## src/rtl/debounce_pkg.sv

```systemverilog
// debounce_pkg: shared FSM state encoding and sizing helper for the debounce bank
package debounce_pkg;
  typedef enum logic [1:0] {
    IDLE      = 2'd0,
    RISE_WAIT = 2'd1,
    HELD      = 2'd2,
    FALL_WAIT = 2'd3
  } state_t;
  function automatic int max3(input int a, input int b, input int c);
    return (a > b) ? ((a > c) ? a : c) : ((b > c) ? b : c);
  endfunction
endpackage

```

## src/rtl/debounce_channel.sv

```systemverilog
// debounce_channel: synchroniser, stable-interval filter and auto-repeat for one input
module debounce_channel
  import debounce_pkg::*;
#(
  parameter int INTERVAL      = 500000,
  parameter int SYNC_STAGES   = 2,
  parameter int INVERT        = 0,
  parameter int REPEAT_EN     = 0,
  parameter int REPEAT_DELAY  = 25000000,
  parameter int REPEAT_PERIOD = 5000000
) (
  input  logic i_clk,
  input  logic i_rst_n,
  input  logic i_noisy,
  output logic o_debounced,
  output logic o_pressed,
  output logic o_released,
  output logic o_repeat
);
  localparam int CW = $clog2(max3(INTERVAL, REPEAT_DELAY, REPEAT_PERIOD) + 1);
  localparam logic [CW-1:0] LIM_INT = CW'(INTERVAL - 1);
  localparam logic [CW-1:0] LIM_DLY = CW'(REPEAT_DELAY - 1);
  localparam logic [CW-1:0] LIM_PER = CW'(REPEAT_PERIOD - 1);
  logic [SYNC_STAGES-1:0] r_sync;
  logic [CW-1:0] r_cnt;
  state_t r_state, w_next;
  logic r_flag, w_flag, w_clr, w_press, w_rel, w_rep, w_s;
  assign w_s = r_sync[SYNC_STAGES-1] ^ 1'(INVERT);
  // reset loads the inactive raw level so no phantom edge appears on release
  always_ff @(posedge i_clk or negedge i_rst_n)
    if (!i_rst_n) r_sync <= {SYNC_STAGES{1'(INVERT)}};
    else r_sync <= {r_sync[SYNC_STAGES-2:0], i_noisy};
  always_comb begin
    w_next  = r_state;
    w_flag  = r_flag;
    w_clr   = 1'b0;
    w_press = 1'b0;
    w_rel   = 1'b0;
    w_rep   = 1'b0;
    case (r_state)
      IDLE:
        if (w_s) begin
          w_next = RISE_WAIT;
          w_clr  = 1'b1;
        end
      RISE_WAIT:
        if (!w_s) begin
          w_next = IDLE;
          w_clr  = 1'b1;
        end else if (r_cnt == LIM_INT) begin
          w_next  = HELD;
          w_clr   = 1'b1;
          w_flag  = 1'b0;
          w_press = 1'b1;
        end
      HELD:
        if (!w_s) begin
          w_next = FALL_WAIT;
          w_clr  = 1'b1;
        end else if (REPEAT_EN != 0 && r_cnt == (r_flag ? LIM_PER : LIM_DLY)) begin
          w_rep  = 1'b1;
          w_clr  = 1'b1;
          w_flag = 1'b1;
        end
      FALL_WAIT:
        if (w_s) begin
          w_next = HELD;
          w_clr  = 1'b1;
          w_flag = 1'b0;
        end else if (r_cnt == LIM_INT) begin
          w_next = IDLE;
          w_clr  = 1'b1;
          w_flag = 1'b0;
          w_rel  = 1'b1;
        end
      default: begin
        w_next = IDLE;
        w_clr  = 1'b1;
        w_flag = 1'b0;
      end
    endcase
  end
  always_ff @(posedge i_clk or negedge i_rst_n)
    if (!i_rst_n) begin
      r_state     <= IDLE;
      r_cnt       <= '0;
      r_flag      <= 1'b0;
      o_debounced <= 1'b0;
      o_pressed   <= 1'b0;
      o_released  <= 1'b0;
      o_repeat    <= 1'b0;
    end else begin
      r_state     <= w_next;
      r_cnt       <= w_clr ? '0 : r_cnt + 1'b1;
      r_flag      <= w_flag;
      o_debounced <= (w_next == HELD) || (w_next == FALL_WAIT);
      o_pressed   <= w_press;
      o_released  <= w_rel;
      o_repeat    <= w_rep;
    end
endmodule

```

## src/rtl/debounce_bank.sv

```systemverilog
// debounce_bank: CHANNELS independent debounce channels for the joypad button set
module debounce_bank
  import debounce_pkg::*;
#(
  parameter int CHANNELS      = 8,
  parameter int INTERVAL      = 500000,
  parameter int SYNC_STAGES   = 2,
  parameter int INVERT        = 0,
  parameter int REPEAT_EN     = 0,
  parameter int REPEAT_DELAY  = 25000000,
  parameter int REPEAT_PERIOD = 5000000
) (
  input  logic                i_clk,
  input  logic                i_reset_n,
  input  logic [CHANNELS-1:0] i_noisy,
  output logic [CHANNELS-1:0] o_debounced,
  output logic [CHANNELS-1:0] o_pressed,
  output logic [CHANNELS-1:0] o_released,
  output logic [CHANNELS-1:0] o_repeat
);
  for (genvar c = 0; c < CHANNELS; c++) begin : g_ch
    debounce_channel #(
      .INTERVAL     (INTERVAL),
      .SYNC_STAGES  (SYNC_STAGES),
      .INVERT       (INVERT),
      .REPEAT_EN    (REPEAT_EN),
      .REPEAT_DELAY (REPEAT_DELAY),
      .REPEAT_PERIOD(REPEAT_PERIOD)
    ) u_ch (
      .i_clk      (i_clk),
      .i_rst_n    (i_reset_n),
      .i_noisy    (i_noisy[c]),
      .o_debounced(o_debounced[c]),
      .o_pressed  (o_pressed[c]),
      .o_released (o_released[c]),
      .o_repeat   (o_repeat[c])
    );
  end
endmodule

```

## config.mk

```make
export PLATFORM = ihp-sg13g2
export DESIGN_NAME = debounce_bank
export DESIGN_NICKNAME = d
export VERILOG_FILES = /design/src/rtl/debounce_pkg.sv /design/src/rtl/debounce_channel.sv /design/src/rtl/debounce_bank.sv
export SDC_FILE = /design/constraint.sdc
export NUM_CORES = 1
export LEC_CHECK = 0
export ABC_CLOCK_PERIOD_IN_PS = 1430
export BUFFER_PORTS_ARGS = -buffer_cell sg13g2_buf_4
export CAP_MARGIN = 30
export CORE_MARGIN = 20
export CORE_UTILIZATION = 40
export CTS_CLUSTER_DIAMETER = 60
export DETAILED_ROUTE_END_ITERATION = 6
export PLACE_DENSITY = 0.65
export SETUP_SLACK_MARGIN = 0.05
export SYNTH_ARGS = -nofsm -noshare
export SYNTH_HDL_FRONTEND = slang
export SYNTH_SLANG_ARGS = --single-unit
```

## constraint.sdc

```tcl
create_clock -name i_clk -period 1.43 [get_ports i_clk]
set_input_delay 0.3575 -clock i_clk [delete_from_list [all_inputs] [get_ports i_clk]]
set_output_delay 0.3575 -clock i_clk [all_outputs]
set_load 0.02 [all_outputs]
```

## ihp-sg13g2_excerpts/config.mk

```make
# Some lines of ihp-sg13g2/config.mk
# A value set with ?= is a default, which the design's own settings replace.
export DONT_USE_CELLS += \
sg13g2_lgcp_1 \
sg13g2_sighold \
sg13g2_slgcp_1 \
sg13g2_dfrbp_2
export IO_PLACER_V ?= Metal2
export IO_PLACER_H ?= Metal3
export CORE_MARGIN ?= 17.5
export PLACE_DENSITY ?= 0.65
export MIN_ROUTING_LAYER    ?= Metal2
export MAX_ROUTING_LAYER    ?= Metal5
```

## ihp-sg13g2_excerpts/tech.lef

```lef
# Some lines of ihp-sg13g2/lef/sg13g2_tech.lef
LAYER Metal1
  TYPE ROUTING ;
  DIRECTION HORIZONTAL ;
  PITCH 0.42 ;
  WIDTH 0.16 ;
END Metal1
LAYER Metal2
  TYPE ROUTING ;
  DIRECTION VERTICAL ;
  PITCH 0.48 ;
  WIDTH 0.20 ;
END Metal2
LAYER Metal3
  TYPE ROUTING ;
  DIRECTION HORIZONTAL ;
  PITCH 0.42 ;
  WIDTH 0.20 ;
END Metal3
LAYER Metal4
  TYPE ROUTING ;
  DIRECTION VERTICAL ;
  PITCH 0.48 ;
  WIDTH 0.20 ;
END Metal4
LAYER Metal5
  TYPE ROUTING ;
  DIRECTION HORIZONTAL ;
  PITCH 0.42 ;
  WIDTH 0.20 ;
END Metal5
# Some lines of ihp-sg13g2/lef/sg13g2_stdcell.lef
SITE CoreSite
  CLASS CORE ;
  SIZE 0.48 BY 3.78 ;
END CoreSite
```

## ihp-sg13g2_excerpts/setRC.tcl

```tcl
# Some lines of ihp-sg13g2/setRC.tcl
# Resistance in kohm and capacitance in pF, per um of wire. Final timing uses extracted values instead.
set_layer_rc -layer Metal2 -resistance 2.53519E-03 -capacitance 1.69121E-04
set_layer_rc -layer Metal3 -resistance 1.54329E-03 -capacitance 1.82832E-04
set_layer_rc -layer Metal4 -resistance 6.31424E-04 -capacitance 1.66454E-04
set_layer_rc -layer Metal5 -resistance 6.84051E-04 -capacitance 8.57431E-05
set_wire_rc -signal -resistance 2.07259E-03 -capacitance 1.73072E-04
set_wire_rc -clock -resistance 2.48603E-03 -capacitance 1.44812E-04
```

## ihp-sg13g2_excerpts/cells.lib

```liberty
/* An excerpt, not the whole library; the values are those that the flow read. Cells: for some kinds
   of gate, the type with the most total area after synthesis. It also covers part of the worst
   setup path after synthesis. Delay tables are given for some arcs of that path, cut to the rows
   and columns near its slews and loads. Further tables are examples, with their first few index
   points only. Other cells, attributes and tables are omitted. */
/* ihp-sg13g2/lib/sg13g2_stdcell_typ_1p20V_25C.lib */
library (sg13g2_stdcell_typ_1p20V_25C) {
  delay_model : table_lookup;
  capacitive_load_unit (1,pf);
  leakage_power_unit : "1pW";
  time_unit : "1ns";
  voltage_unit : "1V";
  input_threshold_pct_fall : 50;
  input_threshold_pct_rise : 50;
  nom_temperature : 25;
  nom_voltage : 1.2;
  output_threshold_pct_fall : 50;
  output_threshold_pct_rise : 50;
  slew_lower_threshold_pct_fall : 20;
  slew_lower_threshold_pct_rise : 20;
  slew_upper_threshold_pct_fall : 80;
  slew_upper_threshold_pct_rise : 80;
  operating_conditions (sg13g2_stdcell_typ_1p20V_25C) {
    process : 1;
    temperature : 25;
    voltage : 1.2;
  }
  power_lut_template (POWER_7x7ds1) {
    variable_1 : input_transition_time;
    variable_2 : total_output_net_capacitance;
  }
  lu_table_template (TIMING_DELAY_7x7ds1) {
    variable_1 : input_net_transition;
    variable_2 : total_output_net_capacitance;
  }
  power_lut_template (passive_POWER_7x1ds1) {
    variable_1 : input_transition_time;
  }
  cell (sg13g2_and4_1) {
    area : 14.5152;
    pin (X) {
      direction : "output";
      function : "(A*B*C*D)";
      timing () {
        related_pin : "D";
        timing_sense : positive_unate;
        timing_type : combinational;
        cell_rise (TIMING_DELAY_7x7ds1) {
          index_1 ("0.0186, 0.0966");
          index_2 ("0.001, 0.0234");
          values ( \
            "0.139669, 0.222515", \
            "0.167619, 0.250848" \
          );
        }
      }
    }
    pin (A) {
      direction : "input";
      capacitance : 0.00236977;
    }
    pin (B) {
      direction : "input";
      capacitance : 0.00249579;
    }
    pin (C) {
      direction : "input";
      capacitance : 0.00249119;
    }
    pin (D) {
      direction : "input";
      capacitance : 0.00249915;
    }
  }
  cell (sg13g2_buf_2) {
    area : 9.072;
    pin (X) {
      direction : "output";
      function : "A";
      timing () {
        related_pin : "A";
        timing_sense : positive_unate;
        timing_type : combinational;
        cell_rise (TIMING_DELAY_7x7ds1) {
          index_1 ("0.0186, 0.0966, 0.174");
          index_2 ("0.001, 0.0468");
          values ( \
            "0.0560683, 0.126202", \
            "0.0935084, 0.164723", \
            "0.117733, 0.190429" \
          );
        }
      }
    }
    pin (A) {
      direction : "input";
      capacitance : 0.00261926;
    }
  }
  cell (sg13g2_dfrbpq_1) {
    area : 48.9888;
    cell_leakage_power : 510.516;
    pin (Q) {
      direction : "output";
      function : "IQ";
      timing () {
        related_pin : "CLK";
        timing_sense : non_unate;
        timing_type : rising_edge;
        cell_rise (TIMING_DELAY_7x7ds1) {
          index_1 ("0.0186, 0.0966");
          index_2 ("0.001, 0.0234");
          values ( \
            "0.156312, 0.221556", \
            "0.193883, 0.259702" \
          );
        }
      }
    }
    pin (CLK) {
      direction : "input";
      capacitance : 0.00276968;
      internal_power () {
        rise_power (passive_POWER_7x1ds1) {
          index_1 ("0.0186, 0.0966");
          values ( \
            "0.0110468, 0.0106605" \
          );
        }
      }
    }
    pin (D) {
      direction : "input";
      capacitance : 0.00141962;
    }
    pin (RESET_B) {
      direction : "input";
      capacitance : 0.00508666;
    }
    ff (IQ,IQN) {
      clear : "RESET_B'";
      clocked_on : "CLK";
      next_state : "D";
    }
  }
  cell (sg13g2_nand2b_1) {
    area : 9.072;
    pin (Y) {
      direction : "output";
      function : "!(!A_N*B)";
      timing () {
        related_pin : "B";
        timing_sense : negative_unate;
        timing_type : combinational;
        cell_rise (TIMING_DELAY_7x7ds1) {
          index_1 ("0.0186, 0.0966");
          index_2 ("0.001, 0.0234, 0.039");
          values ( \
            "0.0261567, 0.0904872, 0.133911", \
            "0.0523392, 0.133828, 0.178331" \
          );
        }
      }
    }
    pin (A_N) {
      direction : "input";
      capacitance : 0.00224218;
    }
    pin (B) {
      direction : "input";
      capacitance : 0.00302537;
    }
  }
  cell (sg13g2_nand4_1) {
    area : 10.8864;
    cell_leakage_power : 91.5718;
    pin (Y) {
      direction : "output";
      function : "!(A*B*C*D)";
    }
    pin (A) {
      direction : "input";
      capacitance : 0.00287103;
    }
    pin (B) {
      direction : "input";
      capacitance : 0.00301034;
    }
    pin (C) {
      direction : "input";
      capacitance : 0.00302907;
    }
    pin (D) {
      direction : "input";
      capacitance : 0.00299934;
    }
  }
  cell (sg13g2_nor2_1) {
    area : 7.2576;
    cell_leakage_power : 82.9235;
    pin (Y) {
      direction : "output";
      function : "!(A+B)";
      timing () {
        related_pin : "A";
        timing_sense : negative_unate;
        timing_type : combinational;
        cell_fall (TIMING_DELAY_7x7ds1) {
          index_1 ("0.0186, 0.0966");
          index_2 ("0.001, 0.0234");
          values ( \
            "0.025147, 0.0766595", \
            "0.0514367, 0.123247" \
          );
        }
      }
      internal_power () {
        related_pin : "B";
        rise_power (POWER_7x7ds1) {
          index_1 ("0.0186, 0.0966, 0.174");
          index_2 ("0.001, 0.0234, 0.039");
          values ( \
            "0.00214703, 0.00254861, 0.00255102", \
            "0.00206685, 0.00230515, 0.00233929", \
            "0.00221496, 0.00228389, 0.00230219" \
          );
        }
      }
    }
    pin (A) {
      direction : "input";
      capacitance : 0.00304068;
    }
    pin (B) {
      direction : "input";
      capacitance : 0.00291906;
    }
  }
  cell (sg13g2_xor2_1) {
    area : 14.5152;
    cell_leakage_power : 184.817;
    pin (X) {
      direction : "output";
      function : "(A^B)";
    }
    pin (A) {
      direction : "input";
      capacitance : 0.00574527;
    }
    pin (B) {
      direction : "input";
      capacitance : 0.00513561;
    }
  }
}
```

### Use of the excerpt's cells after synthesis

Instances and area
* dfrbpq_1: number 248, area 12149.2 µm²
* nor2_1: number 221, area 1603.9 µm²
* xor2_1: number 108, area 1567.6 µm²
* nand4_1: number 69, area 751.2 µm²
* buf_2: number 37, area 335.7 µm²
* and4_1: number 18, area 261.3 µm²
* nand2b_1: number 11, area 99.8 µm²
* types not in the excerpt (24): number 517, area 5283.5 µm²
* total: number 1229, area 22052.2 µm²

### Cell delays on the worst setup path before layout

No wires, ideal clock.

* kind: register to register
* launch clock arrival: 0.0000 ns

Arc by arc
* dfrbpq_1: arc CLK -> Q, transitions rise -> rise, input transition 0.0000 ns, fanout 3, load capacitance 0.0113 pF, cell delay 0.1772 ns, output arrival 0.1772 ns
* and4_1: arc D -> X, transitions rise -> rise, input transition 0.0566 ns, fanout 1, load capacitance 0.0023 pF, cell delay 0.1581 ns, output arrival 0.3353 ns
* buf_1: arc A -> X, transitions rise -> rise, input transition 0.0366 ns, fanout 6, load capacitance 0.0166 pF, cell delay 0.1031 ns, output arrival 0.4383 ns
* and4_1: arc D -> X, transitions rise -> rise, input transition 0.0768 ns, fanout 1, load capacitance 0.0031 pF, cell delay 0.1684 ns, output arrival 0.6068 ns
* nand4_1: arc D -> Y, transitions rise -> fall, input transition 0.0397 ns, fanout 1, load capacitance 0.0026 pF, cell delay 0.1025 ns, output arrival 0.7093 ns
* buf_2: arc A -> X, transitions fall -> fall, input transition 0.0842 ns, fanout 6, load capacitance 0.0168 pF, cell delay 0.1132 ns, output arrival 0.8224 ns
* nand2b_1: arc B -> Y, transitions fall -> rise, input transition 0.0404 ns, fanout 1, load capacitance 0.0027 pF, cell delay 0.0386 ns, output arrival 0.8610 ns
* buf_2: arc A -> X, transitions rise -> rise, input transition 0.0298 ns, fanout 6, load capacitance 0.0174 pF, cell delay 0.0866 ns, output arrival 0.9476 ns
* buf_2: arc A -> X, transitions rise -> rise, input transition 0.0472 ns, fanout 10, load capacitance 0.0301 pF, cell delay 0.1146 ns, output arrival 1.0622 ns
* nor2_1: arc A -> Y, transitions rise -> fall, input transition 0.0722 ns, fanout 1, load capacitance 0.0014 pF, cell delay 0.0445 ns, output arrival 1.1067 ns

* arrival time: 1.1067 ns
* required time: 1.3100 ns
* slack: 0.2033 ns

==> results.ini <==
[logic_synthesis]
syn_area_per_cell_um2=17.94
synth_top_area_share_pct=55.09
synth_seq_cells=248
yosys.area.top_type=dfrbpq_1
syn_inst=1229
synth_cell_types=31
yosysWarnings=1
ys_top_cells_by_area=dfrbpq_1, nor2_1, xor2_1, xnor2_1, nand4_1
netlist_area_um2=22050
ys.flop_type=dfrbpq_1
yosysSeqAreaShare_pct=55.09

[final_layout]
seq_area_um2=12150
multi_input_area_um2=8620
area_growth_syn_to_layout_pct=13.15
n_fill_cell=3093
n_antenna_cell=0
final_cell_mix=dfrbpq_1, nor2_1, xor2_1
fin_nets=1349
final_common_cell=dfrbpq_1
drive_gt1_share_pct=11.73

[route]
dr.first_iter.drc_count=326
routed_wirelength_um=30130
ant_nets=0
dr_total_vias=8108
wl_metal3_um=13090
post_drt_wl_per_cell_um=22.24
wl_metal2_um=16830
drtPass1Iterations=4
dr_wl_metal4_um=208
remaining_drc_errors=0
viasPerCell=5.984

[die]
fp.dieArea_um2=75520
die_h_um=274.8
start_util_pct=40.83
fp.coreArea_um2=54010
die_x_um=274.8
io-pin-count=42
row_count=61
taps=0

[timing]
drv_slew=0
finalClockSkew_ps=4.774
finalSetupViolCount=0
min_period_over_period_pct=89.36
fin_setup_tns_ps=0
worst_pin_slew_ps=338.3
clock.fmax_mhz=782.6
period_needed_ps=1278
layout_setup_ws_ps=152.2
relSlewSlack_pct=86.51
final_hold_viol_count=0
rsz0062_at_grt=false
drv_fanout=0

[global_route]
antenna_found_initial=0
grt_max_degree=9
grt_pass1_vias=8538
grt.total_usage_pct=5.288
overflow=0
grt_pass1_wl_um=51000

[power_and_ir_drop]
power.leakage_nw=1964
peakVddDrop_mv=16.53
p_total_mw=17.02
cellPowerDensity_nw_per_um2=682.2

[setup_path]
startpoint_type=flip-flop
critPathArrivalTime_ps=1450
cp_max_fo=5
worst_ep_required_time_ps=1600
end_kind=flip-flop
worstSetupPathType=flip-flop to flip-flop

[run_status]
outcome=finished clean

[cts]
cts_tree=built
clock-sinks=248
clock_latency_ps=300
htreeDepth=3
ctsHoldBuffers=0
clockBufferDepth=3
cts_root_buf=buf_8
clk_pin_slew_worst_paths_ps=20
numCtsBuffers=44

[hold_path]
hold_path.class=input port to flip-flop

[placed_design]
gp_congestion=0.5016
place_ws_ps=100.5
portBuffers=33
hpwl_um=21940

[job]
drv_cap=0

==> final cells by class <==
cell class,instances,area share (%)
tie cells,8,0.2327
clock inverters,9,0.2545
repair buffers,171,6.814
flip-flops and latches,248,48.69
clock buffers,53,8.588
inverters,40,0.8726
multi-input cells,826,34.55
==> registers in the layout, summed over array words and instances (netlist names) <==
signal,flops
g_ch.u_ch.o_debounced,7
g_ch.u_ch.o_released,8
g_ch.u_ch.o_pressed,8
g_ch.u_ch.r_state,9
g_ch.u_ch.r_cnt,200
g_ch.u_ch.r_sync,16
==> power breakdown <==
part | total [mW] | switching, mW | internal, mW
clock network | 6.96 | 2.17 | 4.79
registers | 9.62 | 0.0842 | 9.54
logic | 0.438 | 0.264 | 0.174
==> worst max-delay path, cell delays in order (launching register included) <==
cell and delay [ps]:
dfrbpq_1 240, nand4_1 260, nor4_2 270, nand4_1 180, or2_1 130, a21oi_1 70
==> Yosys cell counts, types with 13 or more instances <==
library cell,instances
and2_1,20
and4_1,18
nand2_1,66
nor3_1,30
nand4_1,69
xor2_1,108
nand3_1,67
nor2b_1,13
buf_2,37
buf_1,62
dfrbpq_1,248
and3_1,18
nor2_1,221
nor4_1,45
inv_1,40
xnor2_1,91
==> through the flow <==
stage	cells	area [um^2]	utilization [%]	hold WS (ps)
2_1_floorplan	1236	22100	-	183.6
3_3_place_gp	1290	22670	41.98	183.9
3_5_place_dp	1290	22670	41.98	184.5
4_1_cts	1352	24880	46.07	115.0
5_1_grt	1355	24950	46.20	101.6
6_report	1355	24950	46.20	147.5
==> layer usage <==
layer / vias to the layer above / part of all wire, % / global-route usage (%)
Metal1: 4476 / - / -
Metal2: 3583 / 56 / 13.18
Metal3: 49 / 43 / 8.444
Metal4: 0 / 0.69 / 0
Metal5: - / 0 / 0
==> cell families (layout without fill, tap and decap cells) <==
group	count (synthesis)	after routing	share of synthesized area (%)
mux	3	3	0.2468
xor+xnor	199	199	13.10
other cells	1	8	0.03291
buf+inv	154	273	5.949
compound gates	16	16	0.6829
simple gates	608	608	24.90
flops	248	248	55.09
==> final timing paths <==
check	from	endpoint	slack, ps	depth (start not counted)
hold reg to reg	g_ch[5].u_ch.r_sync[0]	g_ch[5].u_ch.r_sync[1]	190	0
min in group asynchronous	i_reset_n	g_ch[2].u_ch.r_cnt[20]	300	1
setup reg to reg	g_ch[6].u_ch.r_cnt[6]	g_ch[6].u_ch.r_cnt[18]	150	5
max in group asynchronous	i_reset_n	g_ch[1].u_ch.r_sync[1]	670	3
hold / removal	i_noisy[2]	g_ch[2].u_ch.r_sync[0]	150	1
setup / recovery	g_ch[6].u_ch.r_cnt[6]	g_ch[6].u_ch.r_cnt[18]	150	5
==> timing repair <==
item,in CTS,in global routing
resized for setup,0,12
setup buffers,0,3
setup endpoints to repair,0,83
Power figures use the tool's default switching activity.
